[config.mk]
export PLATFORM = asap7
export DESIGN_NAME = pipelined_mac
export DESIGN_NICKNAME = d
export VERILOG_FILES = /design/src/rtl/mac_pkg.sv /design/src/rtl/mac_mult_stage.sv /design/src/rtl/pipelined_mac.sv
export SDC_FILE = /design/constraint.sdc
export NUM_CORES = 1
export LEC_CHECK = 0
export BUFFER_PORTS_ARGS = -buffer_cell BUFx2_ASAP7_75t_R
export CAP_MARGIN = 20
export CORE_AREA = 1 1 20.5 20.7
export CORNER = TC
export CTS_CLUSTER_DIAMETER = 25
export CTS_CLUSTER_SIZE = 8
export DETAILED_ROUTE_END_ITERATION = 6
export DIE_AREA = 0 0 21.5 21.7
export SETUP_SLACK_MARGIN = 2.0
export SLEW_MARGIN = 20
export SYNTH_ARGS = -nofsm -noshare
export SYNTH_HDL_FRONTEND = slang
export SYNTH_SLANG_ARGS = --single-unit
export TNS_END_PERCENT = 100
[constraint.sdc]
# times in ps, capacitances in fF
create_clock -name clk -period 1168 [get_ports clk]
set_input_delay 0 -clock clk [delete_from_list [all_inputs] [get_ports clk]]
set_output_delay 0 -clock clk [all_outputs]
set_load 10 [all_outputs]
[src/rtl/mac_pkg.sv]
// -----------------------------------------------------------------------------
// mac_pkg
// Shared defaults and range helpers for the pipelined multiply-accumulate block.
//   DEF_DATA_W / DEF_ACC_W / DEF_VEC_LEN : default parameter values
//   umax_of(w) : largest unsigned value of a w-bit word
//   smax_of(w) : largest two's-complement value of a w-bit word
//   smin_of(w) : smallest two's-complement value of a w-bit word
// All helpers return 64-bit words (w <= 64); callers keep the low w bits.
// -----------------------------------------------------------------------------
package mac_pkg;

    localparam int DEF_DATA_W  = 8;
    localparam int DEF_ACC_W   = 24;
    localparam int DEF_VEC_LEN = 4;

    function automatic logic [63:0] umax_of(input int w);
        return (w >= 64) ? '1 : ((64'd1 << w) - 64'd1);
    endfunction

    function automatic logic [63:0] smax_of(input int w);
        return (64'd1 << (w - 1)) - 64'd1;
    endfunction

    // The low w bits of ~smax are 1000...0, i.e. the most negative value.
    function automatic logic [63:0] smin_of(input int w);
        return ~smax_of(w);
    endfunction

endpackage

[src/rtl/mac_mult_stage.sv]
// -----------------------------------------------------------------------------
// mac_mult_stage
// Stage 1 of the MAC: extends both operands according to the vector's
// signedness, multiplies them and registers the product (sign- or zero-
// extended to ACC_W) together with the beat's last-of-vector flag.
// Ports:
//   clk, rst      : clock, asynchronous active-high reset
//   clr           : synchronous abort, drops the registered beat
//   accept        : a beat is taken on this edge
//   signed_mode   : signedness for this beat (already latched per vector)
//   last          : this beat closes the vector
//   a, b          : operands
//   p_valid       : stage holds a product
//   p_last        : held product is the last beat of its vector
//   p_signed      : signedness the held product was formed with
//   p_data        : product extended to ACC_W
// -----------------------------------------------------------------------------
module mac_mult_stage
    import mac_pkg::*;
#(
    parameter int DATA_W = DEF_DATA_W,
    parameter int ACC_W  = DEF_ACC_W
) (
    input  logic              clk,
    input  logic              rst,
    input  logic              clr,
    input  logic              accept,
    input  logic              signed_mode,
    input  logic              last,
    input  logic [DATA_W-1:0] a,
    input  logic [DATA_W-1:0] b,
    output logic              p_valid,
    output logic              p_last,
    output logic              p_signed,
    output logic [ACC_W-1:0]  p_data
);

    // Multiply in a width that holds the full product of two (DATA_W+1)-bit
    // signed operands and also spans ACC_W, so the low ACC_W bits are the
    // correctly extended product in either mode.
    localparam int PW = (ACC_W > 2*DATA_W + 2) ? ACC_W : 2*DATA_W + 2;

    logic signed [DATA_W:0] a_ext;
    logic signed [DATA_W:0] b_ext;
    logic signed [PW-1:0]   prod;

    always_comb begin
        a_ext = $signed({signed_mode & a[DATA_W-1], a});
        b_ext = $signed({signed_mode & b[DATA_W-1], b});
        prod  = $signed(PW'(a_ext)) * $signed(PW'(b_ext));
    end

    always_ff @(posedge clk or posedge rst) begin
        if (rst) begin
            p_valid  <= 1'b0;
            p_last   <= 1'b0;
            p_signed <= 1'b0;
            p_data   <= '0;
        end else if (clr) begin
            // clr beats a simultaneous accept: the beat is discarded.
            p_valid <= 1'b0;
            p_last  <= 1'b0;
        end else begin
            p_valid <= accept;
            p_last  <= accept & last;
            if (accept) begin
                p_signed <= signed_mode;
                p_data   <= prod[ACC_W-1:0];
            end
        end
    end

endmodule

[src/rtl/pipelined_mac.sv]
// -----------------------------------------------------------------------------
// pipelined_mac
// Two-stage multiply-accumulate over vectors of VEC_LEN beats.
// Stage 1 (mac_mult_stage) registers the product of an accepted beat; stage 2
// adds it to the accumulator and, on the vector's last beat, presents the
// final sum on the result handshake and reloads the accumulator with zero.
// Ports:
//   clk, rst            : clock, asynchronous active-high reset
//   clr                 : synchronous abort of the vector in progress
//   signed_mode         : 1 = two's-complement operands (latched per vector)
//   in_valid/in_ready   : operand handshake, operands a and b
//   out_valid/out_ready : result handshake, out_data and out_ovf
// Build option:
//   MAC_SATURATE_EN     : when defined, an overflowing addition clamps the
//                         accumulator to the ACC_W limit and it stays there
//                         for the rest of the vector; otherwise it wraps.
// -----------------------------------------------------------------------------
module pipelined_mac
    import mac_pkg::*;
#(
    parameter int DATA_W  = DEF_DATA_W,
    parameter int ACC_W   = DEF_ACC_W,
    parameter int VEC_LEN = DEF_VEC_LEN
) (
    input  logic              clk,
    input  logic              rst,
    input  logic              clr,
    input  logic              signed_mode,
    input  logic              in_valid,
    output logic              in_ready,
    input  logic [DATA_W-1:0] a,
    input  logic [DATA_W-1:0] b,
    output logic              out_valid,
    input  logic              out_ready,
    output logic [ACC_W-1:0]  out_data,
    output logic              out_ovf
);

    localparam int CNT_W = (VEC_LEN > 1) ? $clog2(VEC_LEN) : 1;
    localparam logic [CNT_W-1:0] LAST_CNT = CNT_W'(VEC_LEN - 1);

`ifdef MAC_SATURATE_EN
    localparam logic [63:0] UMAX64 = umax_of(ACC_W);
    localparam logic [63:0] SMAX64 = smax_of(ACC_W);
    localparam logic [63:0] SMIN64 = smin_of(ACC_W);
    localparam logic [ACC_W-1:0] UMAX = UMAX64[ACC_W-1:0];
    localparam logic [ACC_W-1:0] SMAX = SMAX64[ACC_W-1:0];
    localparam logic [ACC_W-1:0] SMIN = SMIN64[ACC_W-1:0];
`endif

    logic [CNT_W-1:0] cnt_reg;
    logic             mode_reg;
    logic [ACC_W-1:0] acc_reg;
    logic             ovf_reg;

    logic             accept;
    logic             last_beat;
    logic             mode_eff;
    logic             p_valid;
    logic             p_last;
    logic             p_signed;
    logic [ACC_W-1:0] p_data;

    logic [ACC_W:0]   usum;
    logic [ACC_W-1:0] sum;
    logic             ovf_now;
    logic [ACC_W-1:0] acc_next;

    // One bubble per vector: while stage 1 holds a last beat the next beat
    // waits, so a new vector never starts adding into a result being emitted.
    assign in_ready  = !((out_valid && !out_ready) || (p_valid && p_last));
    assign accept    = in_valid && in_ready;
    assign last_beat = (cnt_reg == LAST_CNT);
    // The first beat of a vector uses the live signed_mode; later beats use
    // the value captured on that first beat.
    assign mode_eff  = (cnt_reg == '0) ? signed_mode : mode_reg;

    mac_mult_stage #(
        .DATA_W (DATA_W),
        .ACC_W  (ACC_W)
    ) u_mult (
        .clk         (clk),
        .rst         (rst),
        .clr         (clr),
        .accept      (accept),
        .signed_mode (mode_eff),
        .last        (last_beat),
        .a           (a),
        .b           (b),
        .p_valid     (p_valid),
        .p_last      (p_last),
        .p_signed    (p_signed),
        .p_data      (p_data)
    );

    always_ff @(posedge clk or posedge rst) begin
        if (rst) begin
            cnt_reg  <= '0;
            mode_reg <= 1'b0;
        end else if (clr) begin
            cnt_reg <= '0;
        end else if (accept) begin
            cnt_reg <= last_beat ? '0 : cnt_reg + CNT_W'(1);
            if (cnt_reg == '0) begin
                mode_reg <= signed_mode;
            end
        end
    end

    // Stage 2 adder. Unsigned overflow is the carry out; signed overflow is
    // two same-sign addends giving a result of the other sign.
    always_comb begin
        usum = {1'b0, acc_reg} + {1'b0, p_data};
        sum  = usum[ACC_W-1:0];
        if (p_signed) begin
            ovf_now = (acc_reg[ACC_W-1] == p_data[ACC_W-1]) &&
                      (sum[ACC_W-1] != acc_reg[ACC_W-1]);
        end else begin
            ovf_now = usum[ACC_W];
        end
`ifdef MAC_SATURATE_EN
        if (ovf_reg) begin
            acc_next = acc_reg;
        end else if (ovf_now) begin
            if (!p_signed) begin
                acc_next = UMAX;
            end else begin
                acc_next = acc_reg[ACC_W-1] ? SMIN : SMAX;
            end
        end else begin
            acc_next = sum;
        end
`else
        acc_next = sum;
`endif
    end

    always_ff @(posedge clk or posedge rst) begin
        if (rst) begin
            acc_reg   <= '0;
            ovf_reg   <= 1'b0;
            out_valid <= 1'b0;
            out_data  <= '0;
            out_ovf   <= 1'b0;
        end else begin
            // Consumed results drop; a result loading on the same edge wins.
            if (out_valid && out_ready) begin
                out_valid <= 1'b0;
            end
            if (clr) begin
                acc_reg <= '0;
                ovf_reg <= 1'b0;
            end else if (p_valid) begin
                if (p_last) begin
                    acc_reg   <= '0;
                    ovf_reg   <= 1'b0;
                    out_valid <= 1'b1;
                    out_data  <= acc_next;
                    out_ovf   <= ovf_reg | ovf_now;
                end else begin
                    acc_reg <= acc_next;
                    ovf_reg <= ovf_reg | ovf_now;
                end
            end
        end
    end

endmodule

==> impl_summary.log, run 1 <==
[metrics] kind of path behind the tightest hold check: in2reg
[metrics] Placer Congestion: ~0.55
[metrics] critical path required time: 1225 ps
[metrics] crit share post-route: a little under three quarters
[metrics] Final Max Slew Viols: 0
[metrics] clock tree from TritonCTS: built
[metrics] Total Nets Final: approximately 1100
[metrics] violation count after the first detailed-route iteration: between 200 and 250
[metrics] routed wirelength normalized by instance count: between 1.5 and 2 microns
[metrics] cell area reported after detailed placement: about 120 sq um
[metrics] port buffer count: 48
[metrics] maximum number of pins on one net before global-route repair: 74
[metrics] unrepaired setup endpoints after global routing: no
[metrics] global router's overall resource usage: approximately 5.3%
[metrics] estimated wirelength of the detail-placed design: 1590 microns
[metrics] max-capacitance violation count: 0
[metrics] Antenna Cells: 0
[metrics] relative slew slack: a little under a third
[metrics] die area: roughly 470 sq um
[metrics] Resized Gates After CTS: 0
[metrics] final-layout setup total negative slack: 0 ps
[metrics] proportion of register bits with asynchronous set or reset after synthesis: between 90% and 100%
[metrics] leading cell types by total area after synthesis: DFFASRHQNx1_ASAP7_75t_R, FAx1_ASAP7_75t_R, XNOR2x2_ASAP7_75t_R, AND2x2_ASAP7_75t_R, INVx1_ASAP7_75t_R
[metrics] via count of the first global-routing pass: about 7000
[metrics] Worst Tran Pin Value: approximately 220 ps
[metrics] startpoint class of the critical path: flip-flop
[metrics] run status: finished clean
[metrics] final instance count without filler cells: 1141
[metrics] vertical extent of the die: ~22 microns
[metrics] total of warnings raised by yosys: 1
[metrics] share of final-layout standard cells stronger than drive strength 1: about two fifths
[metrics] category of the worst setup path capture point: flip-flop
[metrics] number of cells in the design after placement: 1107
[metrics] share of the synthesized area in the top cell type: 24.6%
[metrics] worst reg2reg path startpoint: cnt_reg[0]
[metrics] share of the yosys chip area belonging to registers: between 20% and 30%
[metrics] via count: about 7400
[metrics] worst hold slack across all endpoints: between 3 and 4 ps
[metrics] fin crit period: roughly 840 ps
[metrics] initial core utilization: ~30%
[metrics] maximum fanout along the worst path: 12
[metrics] number of cells produced by synthesis: roughly 890
[metrics] clock buffer count from CTS: 9
[metrics] Power per Cell Area: approximately 4400 nW/um^2
[metrics] launching element of the worst setup path: cnt_reg[0]
[metrics] Worst Setup Path Type: reg2reg
[metrics] insertion delay of the later-clocked pin in the worst-skew pair: between 60 and 70 ps
[metrics] boundary pin count: 49
[metrics] clock tree buffer depth: 2
[metrics] slack of the worst reg-to-reg path: 329 ps
[metrics] final hold vios: 0
[metrics] drt via density: about 6.5
[metrics] clk root buf: BUFx4_ASAP7_75t_R
[metrics] number of design rule violations left after detail routing: 0
[metrics] final worst setup slack: between 300 and 400 ps
[metrics] Worst VDD drop: ~0.0013 V
[metrics] row cnt: 72
[metrics] width of the chip: between 20 and 25 microns
[metrics] first-pass GRT wire length: between 3000 and 4000 microns
[metrics] post-synth cell types: 44
[metrics] Num Clock Sinks: 73
[metrics] Max Clk Rate: 1190 MHz
[metrics] flip-flop cell with the highest count after synthesis: DFFASRHQNx1_ASAP7_75t_R
[metrics] #FFs+latches synth: 73
[metrics] placeable core region: ~380 sq um
[metrics] number of H-tree branching levels: 3
[metrics] leakage power summed over all cells: 87.1 nW
[metrics] antenna-violating nets left: 0
[metrics] clock slew at reported path FFs: 23 ps
[metrics] Syn Std Cell Area: 113 sq um
[metrics] sum of overflow across all layers after global routing: 0
[metrics] cell taking the most area after synthesis: DFFASRHQNx1_ASAP7_75t_R
[metrics] Syn Area/Cell: ~0.13 sq um
[metrics] synthesis-to-finish area growth: 9.73%
[metrics] termination of the worst setup path: u_mult.p_data[22]
[metrics] largest clock skew in the final design: around 4.6 ps
[metrics] total detailed-routing wirelength: between 1500 and 2000 microns
[metrics] number of iterations in the first detailed-routing pass: 4
[metrics] count of endpoints failing setup in the final report: 0
[metrics] final std cell area, no fill: ~120 sq um
[metrics] reg-to-reg critical path endpoint: u_mult.p_data[22]
[metrics] worst-case reg-to-reg path depth: 16
[metrics] hold path startpoint: b[0]
[metrics] Critical Path AT: approximately 900 ps
[metrics] Worst Setup Slack post-DPL: between 300 and 400 ps
kinds of logic after synthesis:
logic type               count (synthesis)  synth area share, %
XOR/XNOR                                96                 13.7
buffers and inverters                  193                 8.96
adder cells (fa/ha/maj)                 82                 13.0
AND/OR/NAND/NOR                        262                 21.0
AO/OA/AOI/OAI                          182                 18.7
flip-flops                              73                 24.6
other                                    1               0.0388
metrics by stage:
| stage | total power [W] | util, % |
|---|---|---|
| final | 0.000546 | 32.7 |
| after global routing | 0.000572 | 32.7 |
| after CTS | 0.000549 | 32.5 |
| after detailed placement | 0.000497 | 31.8 |
| after global placement | 0.000493 | 31.7 |
| after floorplan | 0.000471 | - |
area by class of cell:
| type | count | area [sq um] |
|---|---|---|
| Sequential cell | 73 | 27.7 |
| Inverter | 143 | 6.27 |
| Tie cell | 73 | 3.19 |
| Clock buffer | 15 | 1.72 |
| Multi-Input combinational cell | 622 | 74.9 |
| Fill cell | 1808 | 254 |
| Tap cell | 144 | 4.20 |
| Timing Repair Buffer | 70 | 5.64 |
| Clock inverter | 1 | 0.0729 |
routing by layer:
layer	routed length [microns]	vias up	track usage, %
M6	0	0	0
M1	-	2862	-
M2	796	4248	12.4
M7	0	-	0
M4	121	35	1.16
M3	1020	246	11.1
M5	34	2	1.14
cells in the mapped netlist (all sizes together) (3+ instances only):
| cell type | count |
|---|---|
| NOR3 | 3 |
| AO211 | 3 |
| INV | 143 |
| AOI21 | 16 |
| BUF | 50 |
| AND3 | 24 |
| NOR2 | 42 |
| DFFASRHQN | 73 |
| NAND2 | 53 |
| OAI21 | 20 |
| OR2 | 21 |
| XNOR2 | 65 |
| AND4 | 3 |
| OAI22 | 11 |
| AO32 | 11 |
| AO21 | 44 |
| AO221 | 4 |
| OA211 | 9 |
| XOR2 | 31 |
| AO31 | 3 |
| OR3 | 22 |
| MAJ | 28 |
| AND2 | 82 |
| OR5 | 3 |
| AO22 | 4 |
| OR4 | 3 |
| AND5 | 4 |
| FA | 54 |
| OA21 | 48 |
| OA22 | 3 |
worst min path at each step:
| stage | cells after the start | to |
|---|---|---|
| 2_1_floorplan | 1 | out_valid |
| 6_report | 4 | u_mult.p_data[0] |
| 5_1_grt | 4 | u_mult.p_data[0] |
| 3_3_place_gp | 2 | out_valid |
| 4_1_cts | 3 | out_data[6] |
| 3_5_place_dp | 2 | out_valid |
critical path, cell delays in order (launching register included):
cell	delay, ps
DFFASRHQNx1_ASAP7_75t_R	76
AND3x2_ASAP7_75t_R	41
OR2x2_ASAP7_75t_R	40
AND2x2_ASAP7_75t_R	32
INVx1_ASAP7_75t_R	14
FAx1_ASAP7_75t_R	22
INVx1_ASAP7_75t_R	20
FAx1_ASAP7_75t_R	136
FAx1_ASAP7_75t_R	119
INVx1_ASAP7_75t_R	23
FAx1_ASAP7_75t_R	108
XNOR2x2_ASAP7_75t_R	58
AO21x1_ASAP7_75t_R	24
AO22x1_ASAP7_75t_R	36
AO21x1_ASAP7_75t_R	27
AO211x2_ASAP7_75t_R	23
AO32x1_ASAP7_75t_R	28
what timing repair did:
action / CTS / global route
hold endpoints to repair: 7 / 17
setup buffers: 0 / 0
hold buffers: 13 / 3
power by group:
group | internal (W) | total [W] | switching, W
logic | 0.000201 | 0.000388 | 0.000187
registers | 0.0000787 | 0.000106 | 0.0000274
clock network | 0.0000266 | 0.0000515 | 0.0000249
total | 0.000306 | 0.000546 | 0.000239
cells in the final DEF (no fill, tap or decap), drive strengths merged, types with 9 or more instances in the layout:
master	count
AOI21	16
MAJ	28
NOR2	42
AO21	44
TIEHI	73
OR3	22
BUF	85
XNOR2	65
XOR2	31
OAI21	20
INV	144
AO32	11
AND2	82
NAND2	53
DFFASRHQN	73
OAI22	11
FA	54
OA211	9
AND3	24
OA21	48
OR2	21
No activity file was read; power rests on OpenSTA's default activity.
==> inputs of run 2 (changes only) <==
==> constraint.sdc (replaced) <==
# times in ps, capacitances in fF
create_clock -name clk -period 680 [get_ports clk]
set_input_delay 0 -clock clk [delete_from_list [all_inputs] [get_ports clk]]
set_output_delay 0 -clock clk [all_outputs]
set_load 10 [all_outputs]
==> run 2 against run 1 <==
Compared with the run above:
- non-clock buffer count up 65
- the run now ends with negative setup slack unresolved
- sequential power rose by 72%
- register-to-register slack got worse by 380 ps
- flip-flop and latch count unchanged
- largest cell class unchanged
- critical endpoint is now u_mult.p_data[15]
- worst setup slack got worse by 380 ps
- total power increased by 85%
==> impl_summary.log, run 2 (synthesis gave the netlist of run 1 again) <==
[metrics] run status: finished, violations left
[metrics] violations in the final reports: negative setup slack
[metrics] total buffers and inverters traversed by the critical path: 3
[metrics] CP peak stage delay: between 70 and 80 ps
[metrics] Worst Tran Pin Value: 218 ps
[metrics] clock tree from TritonCTS: built
[metrics] sum of overflow across all layers after global routing: 0
[metrics] Worst VDD drop: around 0.0027 V
[metrics] via count: roughly 7600
[metrics] antenna-violating nets left: 0
[metrics] number of iterations in the first detailed-routing pass: 4
[metrics] synthesis-to-finish area growth: 15.1%
[metrics] violation count after the first detailed-route iteration: 158
[metrics] Global Route M2 Usage: around an eighth
[metrics] maximum number of pins on one net before global-route repair: between 70 and 80
[metrics] estimated wirelength of the detail-placed design: between 1500 and 2000 microns
[metrics] global router's overall resource usage: 5.33%
[metrics] Max stage delay cell, worst path: DFFASRHQNx1_ASAP7_75t_R
[metrics] Antenna Cells: 0
[metrics] unrepaired setup endpoints after global routing: yes
[metrics] category of the worst setup path capture point: flip-flop
[metrics] leakage power summed over all cells: a little under 100 nW
[metrics] Max Clk Rate: approximately 1400 MHz
[metrics] crit path cell chain: AND3x4, NOR2x2, OR2x2, XNOR2x2, AND2x2, XNOR2x2, FAx1, INVx1, FAx1, INVx1, FAx1, FAx1, BUFx3, FAx1, MAJx2, NOR2x1, AO221x1, AND4x2, OA21x2, OR4x1, AO31x2
[metrics] startpoint class of the critical path: flip-flop
[metrics] largest clock skew in the final design: 5.30 ps
[metrics] Critical Path AT: approximately 800 ps
[metrics] max-capacitance violation count: 0
[metrics] clock tree buffer depth: 2
[metrics] final hold vios: 0
[metrics] total detailed-routing wirelength: between 2000 and 2500 microns
[metrics] area occupied by multi-input gates: between 70 and 80 sq um
[metrics] width of the chip: roughly 22 microns
[metrics] clk root buf: BUFx4_ASAP7_75t_R
[metrics] final-layout setup total negative slack: -207 ps
[metrics] busiest layer in global routing: M2
[metrics] first-pass GRT wire length: 3340 microns
[metrics] final instance count without filler cells: approximately 1200
[metrics] final worst setup slack: -49.0 ps
[metrics] boundary pin count: between 40 and 50
[metrics] kind of path behind the tightest hold check: in2async
[metrics] fill cell instance count of the final layout: roughly 1900
[metrics] reg-to-reg critical path endpoint: u_mult.p_data[15]
[metrics] worst reg2reg path startpoint: cnt_reg[1]
[metrics] clock buffer count from CTS: 9
[metrics] commonest cells after routing, fill and taps aside: INVx1_ASAP7_75t_R, AND2x2_ASAP7_75t_R, DFFASRHQNx1_ASAP7_75t_R, TIEHIx1_ASAP7_75t_R, BUFx3_ASAP7_75t_R
[metrics] insertion delay of the later-clocked pin in the worst-skew pair: between 60 and 70 ps
[metrics] share of final-layout standard cells stronger than drive strength 1: between 40 and 50%
[metrics] count of endpoints failing setup in the final report: 5
[metrics] M4 routing resource usage after global routing: 0.888%
[metrics] number of design rule violations left after detail routing: 0
[metrics] vertical extent of the die: 21.7 microns
[metrics] slack of the worst reg-to-reg path: -49 ps
[metrics] most common library cell in the layout ignoring fill and taps: INVx1_ASAP7_75t_R
[metrics] Critical Path Most Common Cell: FAx1_ASAP7_75t_R
[metrics] Num Clock Sinks: 73
[metrics] maximum fanout along the worst path: 5
[metrics] number of H-tree branching levels: 3
[metrics] register area: 27.7 sq um
[metrics] critical path required time: between 700 and 800 ps
[metrics] drt via density: roughly 6.3
[metrics] Power per Cell Area: between 7000 and 8000 nW/um^2
[metrics] Total Nets Final: ~1100
[metrics] row cnt: 72
[metrics] clock slew at reported path FFs: between 20 and 30 ps
[metrics] port buffer count: 48
[metrics] via count of the first global-routing pass: just over 7000
[metrics] Crit path max-delay family: adder cells
[metrics] M3 GRT Util: between 10% and 20%
[metrics] Final Max Slew Viols: 0
[metrics] die area: roughly 470 sq um
[metrics] number of cells in the design after placement: 1163
[metrics] placeable core region: between 300 and 400 sq um
[metrics] Worst Setup Path Type: reg2reg
[metrics] worst-case reg-to-reg path depth: 21
[metrics] crit share post-route: 107%
[metrics] initial core utilization: between 20% and 30%
[metrics] fin crit period: ~730 ps
[metrics] Placer Congestion: ~0.55
[metrics] routed wirelength normalized by instance count: about 1.7 microns
[metrics] relative slew slack: between 30% and 40%
## run 2: how the worst max path moves through the flow
stage | cells after the start | to | slack (ps) | startpoint
3_5_place_dp | 21 | u_mult.p_data[15] | -63 | cnt_reg[1]
4_1_cts | 21 | u_mult.p_data[15] | -65 | cnt_reg[1]
3_3_place_gp | 19 | u_mult.p_data[15] | -53 | cnt_reg[1]
2_1_floorplan | 16 | u_mult.p_data[14] | -119 | cnt_reg[0]
6_report | 21 | u_mult.p_data[15] | -49 | cnt_reg[1]
5_1_grt | 21 | u_mult.p_data[15] | -80 | cnt_reg[1]
## run 2: metal layers
layer / routed length [microns] / share of wire [%] / vias to the layer above
M1: - / - / 2991
M2: 834 / 41 / 4311
M3: 1030 / 51 / 264
M4: 107 / 5.3 / 40
M5: 43 / 2.1 / 0
M6: 0 / 0 / 0
M7: 0 / 0 / -
## run 2: area by class of cell
class | count | share of cell area (%)
clock inverter | 4 | 0.247
tie | 73 | 2.46
multi-input combinational | 622 | 58.0
inverter | 143 | 4.87
clock buffer | 11 | 1.00
tap | 144 | 3.24
timing repair buffer | 135 | 8.88
sequential | 73 | 21.3
## run 2: worst reg2reg max path, delay by kind of cell (launching register included)
family	cells	stage delay (ps)
AO/OA/AOI/OAI	3	75
flip-flops	1	74
XOR/XNOR	2	65
AND/OR/NAND/NOR	7	173
adder cells (fa/ha/maj)	6	273
buffers and inverters	3	62
## run 2: through the flow
| step | power, W | instance area [sq um] | hold WS [ps] | util [%] | setup slack, ps |
|---|---|---|---|---|---|
| 2_1_floorplan | 0.000810 | 116 | -3.23 | - | -119 |
| 6_report | 0.00101 | 130 | 7.42 | 34.3 | -49.0 |
| 3_3_place_gp | 0.000912 | 125 | 15.3 | 33.1 | -52.9 |
| 5_1_grt | 0.00105 | 130 | 5.16 | 34.3 | -79.7 |
| 4_1_cts | 0.00101 | 128 | 5.67 | 33.9 | -64.8 |
| 3_5_place_dp | 0.000917 | 125 | 15.5 | 33.1 | -63.0 |
## run 2: timing repair
action / 4_1_cts / 5_1_grt
hold buffers: 14 / 2
hold endpoints to repair: 9 / 14
gates resized for setup: 2 / 8
pin swaps: 10 / 17
setup endpoints to repair: 6 / 7
setup buffers: 2 / 9
## run 2: where the power goes
part           switching (W)  internal, W
clock              0.0000457    0.0000374
sequential         0.0000470     0.000135
combinational       0.000337     0.000405
==> inputs of run 3 (changes only) <==
--- a/config.mk
+++ b/config.mk
@@ -5,7 +5,6 @@
 export SDC_FILE = /design/constraint.sdc
 export NUM_CORES = 1
 export LEC_CHECK = 0
-export BUFFER_PORTS_ARGS = -buffer_cell BUFx2_ASAP7_75t_R
 export CAP_MARGIN = 20
 export CORE_AREA = 1 1 20.5 20.7
 export CORNER = TC
@@ -13,6 +12,7 @@
 export CTS_CLUSTER_SIZE = 8
 export DETAILED_ROUTE_END_ITERATION = 6
 export DIE_AREA = 0 0 21.5 21.7
+export DONT_BUFFER_PORTS = 1
 export SETUP_SLACK_MARGIN = 2.0
 export SLEW_MARGIN = 20
 export SYNTH_ARGS = -nofsm -noshare
==> run 3 against run 2 <==
Compared with the run above:
- the flow finishes with violations (negative hold slack, negative setup slack)
- design area shrank 2.9%
- worst setup slack worse by 3.5 ps
- hold slack lost 9.4 ps
- global-route usage up 0.18 points
- sequential share of layout area is 0.63 points higher
- flip-flop and latch count unchanged
- final cell count is 4.0% lower
- routed wire length grew 1.6%
- critical path type unchanged
==> impl_summary.log, run 3 (synthesis gave the netlist of run 1 again) <==
[metrics] Worst Setup Path Type: reg2reg
[metrics] Internal Dissipation: roughly 0.00059 W
[metrics] max-capacitance violation count: 0
[metrics] Antenna Cells: 0
[metrics] via count: 7447
[metrics] switching share of power: a little over two fifths
[metrics] Max stage delay cell, worst path: DFFASRHQNx1_ASAP7_75t_R
[metrics] total buffers and inverters traversed by the critical path: 3
[metrics] number of design rule violations left after detail routing: 0
[metrics] crit path cell chain: AND3x4, NOR2x2, OR2x2, XNOR2x2, AND2x2, XNOR2x2, FAx1, INVx1, FAx1, INVx1, FAx1, FAx1, BUFx3, FAx1, OA21x2, OAI21x1, AO221x1, AND4x2, OA21x2, OR4x1, AO31x2
[metrics] initial core utilization: between 20 and 30%
[metrics] clock slew at reported path FFs: ~26 ps
[metrics] Worst Tran Pin Value: 230 ps
[metrics] Num Clock Sinks: 73
[metrics] synthesis-to-finish area growth: 11.8%
[metrics] Crit path max-delay family: adder cells
[metrics] worst-case reg-to-reg path depth: 21
[metrics] Critical Path AT: roughly 780 ps
[metrics] Worst Setup Slack post-DPL: -71.2 ps
[metrics] count of cells along the worst hold path: 4
[metrics] largest clock skew in the final design: between 5 and 6 ps
[metrics] drt via density: approximately 6.4
[metrics] worst reg2reg path startpoint: cnt_reg[1]
[metrics] placeable core region: 378 sq um
[metrics] estimated wirelength of the detail-placed design: around 1600 microns
[metrics] sum of overflow across all layers after global routing: 0
[metrics] Final Max Slew Viols: 0
[metrics] worst hold slack across all endpoints: -1.96 ps
[metrics] reg-to-reg critical path endpoint: u_mult.p_data[15]
[metrics] fin crit period: ~730 ps
[metrics] clock tree from TritonCTS: built
[metrics] slack of the worst reg-to-reg path: -52 ps
[metrics] M4 wirelength from detailed routing: around 140 microns
[metrics] total detailed-routing wirelength: around 2000 microns
[metrics] category of the worst setup path capture point: flip-flop
[metrics] DRT M2 WL: approximately 830 microns
[metrics] unrepaired setup endpoints after global routing: yes
[metrics] boundary pin count: between 40 and 50
[metrics] share of final-layout standard cells stronger than drive strength 1: 39.9%
[metrics] Total Nets Final: around 1100
[metrics] insertion delay of the later-clocked pin in the worst-skew pair: between 60 and 70 ps
[metrics] clock share of power: roughly 9%
[metrics] critical path required time: 726 ps
[metrics] final hold vios: 1
[metrics] kind of path behind the tightest hold check: in2reg
[metrics] Critical Path Most Common Cell: FAx1_ASAP7_75t_R
[metrics] portion of total power attributed to sequential cells: 17.8%
[metrics] Worst VDD drop: around 0.0024 V
[metrics] number of iterations in the first detailed-routing pass: 4
[metrics] global router's overall resource usage: approximately 5.5%
[metrics] final worst setup slack: -52.5 ps
[metrics] first-pass GRT wire length: 3440 microns
[metrics] clock buffer count from CTS: 9
[metrics] part of the total power dissipated in combinational logic: roughly 73%
[metrics] fill cell instance count of the final layout: between 1500 and 2000
[metrics] M3 wirelength from detailed routing: 1040 microns
[metrics] die area: between 400 and 500 sq um
[metrics] leakage power summed over all cells: 91.9 nW
[metrics] violations in the final reports: negative hold slack, negative setup slack
[metrics] maximum number of pins on one net before global-route repair: 74
[metrics] via count of the first global-routing pass: approximately 7100
[metrics] port buffer count: 0
[metrics] switching pwr: approximately 0.00043 W
[metrics] clock tree buffer depth: 2
[metrics] row cnt: a little over 70
[metrics] Max Clk Rate: about 1400 MHz
[metrics] antenna-violating nets left: 0
[metrics] count of endpoints failing setup in the final report: 5
[metrics] width of the chip: 21.5 microns
[metrics] number of H-tree branching levels: 3
[metrics] routed wirelength normalized by instance count: around 1.8 microns
[metrics] startpoint class of the critical path: flip-flop
[metrics] run status: finished, violations left
[metrics] final-layout setup total negative slack: -181 ps
[metrics] commonest cells after routing, fill and taps aside: INVx1_ASAP7_75t_R, AND2x2_ASAP7_75t_R, DFFASRHQNx1_ASAP7_75t_R, TIEHIx1_ASAP7_75t_R, XNOR2x2_ASAP7_75t_R
[metrics] clk root buf: BUFx4_ASAP7_75t_R
[metrics] most common library cell in the layout ignoring fill and taps: INVx1_ASAP7_75t_R
[metrics] Hold Crit Endpoint: u_mult.p_data[4]
[metrics] vertical extent of the die: 21.7 microns
[metrics] Placer Congestion: around 0.53
[metrics] Power per Cell Area: around 8100 nW/um^2
[metrics] maximum fanout along the worst path: 5
[metrics] violation count after the first detailed-route iteration: about 220
[metrics] hold path startpoint: in_valid
[metrics] crit share post-route: 108%
[metrics] CP peak stage delay: around 75 ps
[metrics] relative slew slack: 28.2%
-- run 3: cell types whose count changed in the layout (fill, tap and decap cells not counted), sizes merged --
cell | before | now
INV | 147 | 146
BUF | 146 | 99
-- run 3: routing by layer --
metal	share of wire (%)	global-route usage [%]
M6	0	0
M7	0	0
M4	6.8	1.56
M3	51	11.3
M2	41	12.8
M5	1.7	1.11
-- run 3: repair_timing --
item                       CTS  global route
resized for setup            4             0
pin swaps                   20            11
setup endpoints to repair    6             7
hold endpoints to repair    94            15
setup buffers                6             1
hold buffers                26             4
-- run 3: worst max path at each step --
stage               start                end  slack (ps)  depth (start not counted)
2_1_floorplan  cnt_reg[0]  u_mult.p_data[14]        -119                         16
4_1_cts        cnt_reg[1]  u_mult.p_data[15]         -66                         21
3_3_place_gp   cnt_reg[1]  u_mult.p_data[13]         -59                         21
3_5_place_dp   cnt_reg[1]  u_mult.p_data[13]         -71                         21
6_report       cnt_reg[1]  u_mult.p_data[15]         -52                         21
5_1_grt        cnt_reg[1]  u_mult.p_data[15]         -82                         21
-- run 3: metrics by stage --
| step | power, W | util (%) | cells | hold WS [ps] | instance area (sq um) |
|---|---|---|---|---|---|
| floorplan | 0.000810 | - | 961 | -3.23 | 116 |
| global placement | 0.000911 | 31.9 | 1103 | -2.56 | 121 |
| detailed placement | 0.000916 | 31.9 | 1103 | -2.47 | 121 |
| CTS | 0.00102 | 33.1 | 1150 | 1.14 | 125 |
| global route | 0.00107 | 33.3 | 1157 | 0.985 | 126 |
| finish | 0.00102 | 33.3 | 1157 | -1.96 | 126 |
-- run 3: worst register-to-register path, stage delays in order, from the launching register on --
cell	delay, ps
DFFASRHQNx1_ASAP7_75t_R	75
AND3x4_ASAP7_75t_R	40
NOR2x2_ASAP7_75t_R	11
OR2x2_ASAP7_75t_R	22
XNOR2x2_ASAP7_75t_R	34
AND2x2_ASAP7_75t_R	19
XNOR2x2_ASAP7_75t_R	31
FAx1_ASAP7_75t_R	40
INVx1_ASAP7_75t_R	17
FAx1_ASAP7_75t_R	42
INVx1_ASAP7_75t_R	18
FAx1_ASAP7_75t_R	58
FAx1_ASAP7_75t_R	55
BUFx3_ASAP7_75t_R	27
FAx1_ASAP7_75t_R	30
OA21x2_ASAP7_75t_R	36
OAI21x1_ASAP7_75t_R	16
AO221x1_ASAP7_75t_R	30
AND4x2_ASAP7_75t_R	46
OA21x2_ASAP7_75t_R	27
OR4x1_ASAP7_75t_R	18
AO31x2_ASAP7_75t_R	21
-- run 3: final cells by class --
type	instances	area (sq um)	share of cell area, %
multi-input combinational	622	75.0	59.6
sequential	73	27.7	22.0
timing repair buffer	86	7.67	6.09
inverter	143	6.31	5.01
tap	144	4.20	3.33
tie	73	3.19	2.53
clock buffer	13	1.68	1.33
clock inverter	3	0.233	0.185
-- run 3: power by group through the flow --
stage | sequential, W | combinational [W] | clock, W
after floorplan | 0.000165 | 0.000645 | 0
after global placement | 0.000185 | 0.000726 | 0
after detailed placement | 0.000185 | 0.000731 | 0
after CTS | 0.000182 | 0.000746 | 0.0000954
after global routing | 0.000186 | 0.000782 | 0.0000995
final | 0.000182 | 0.000744 | 0.0000937
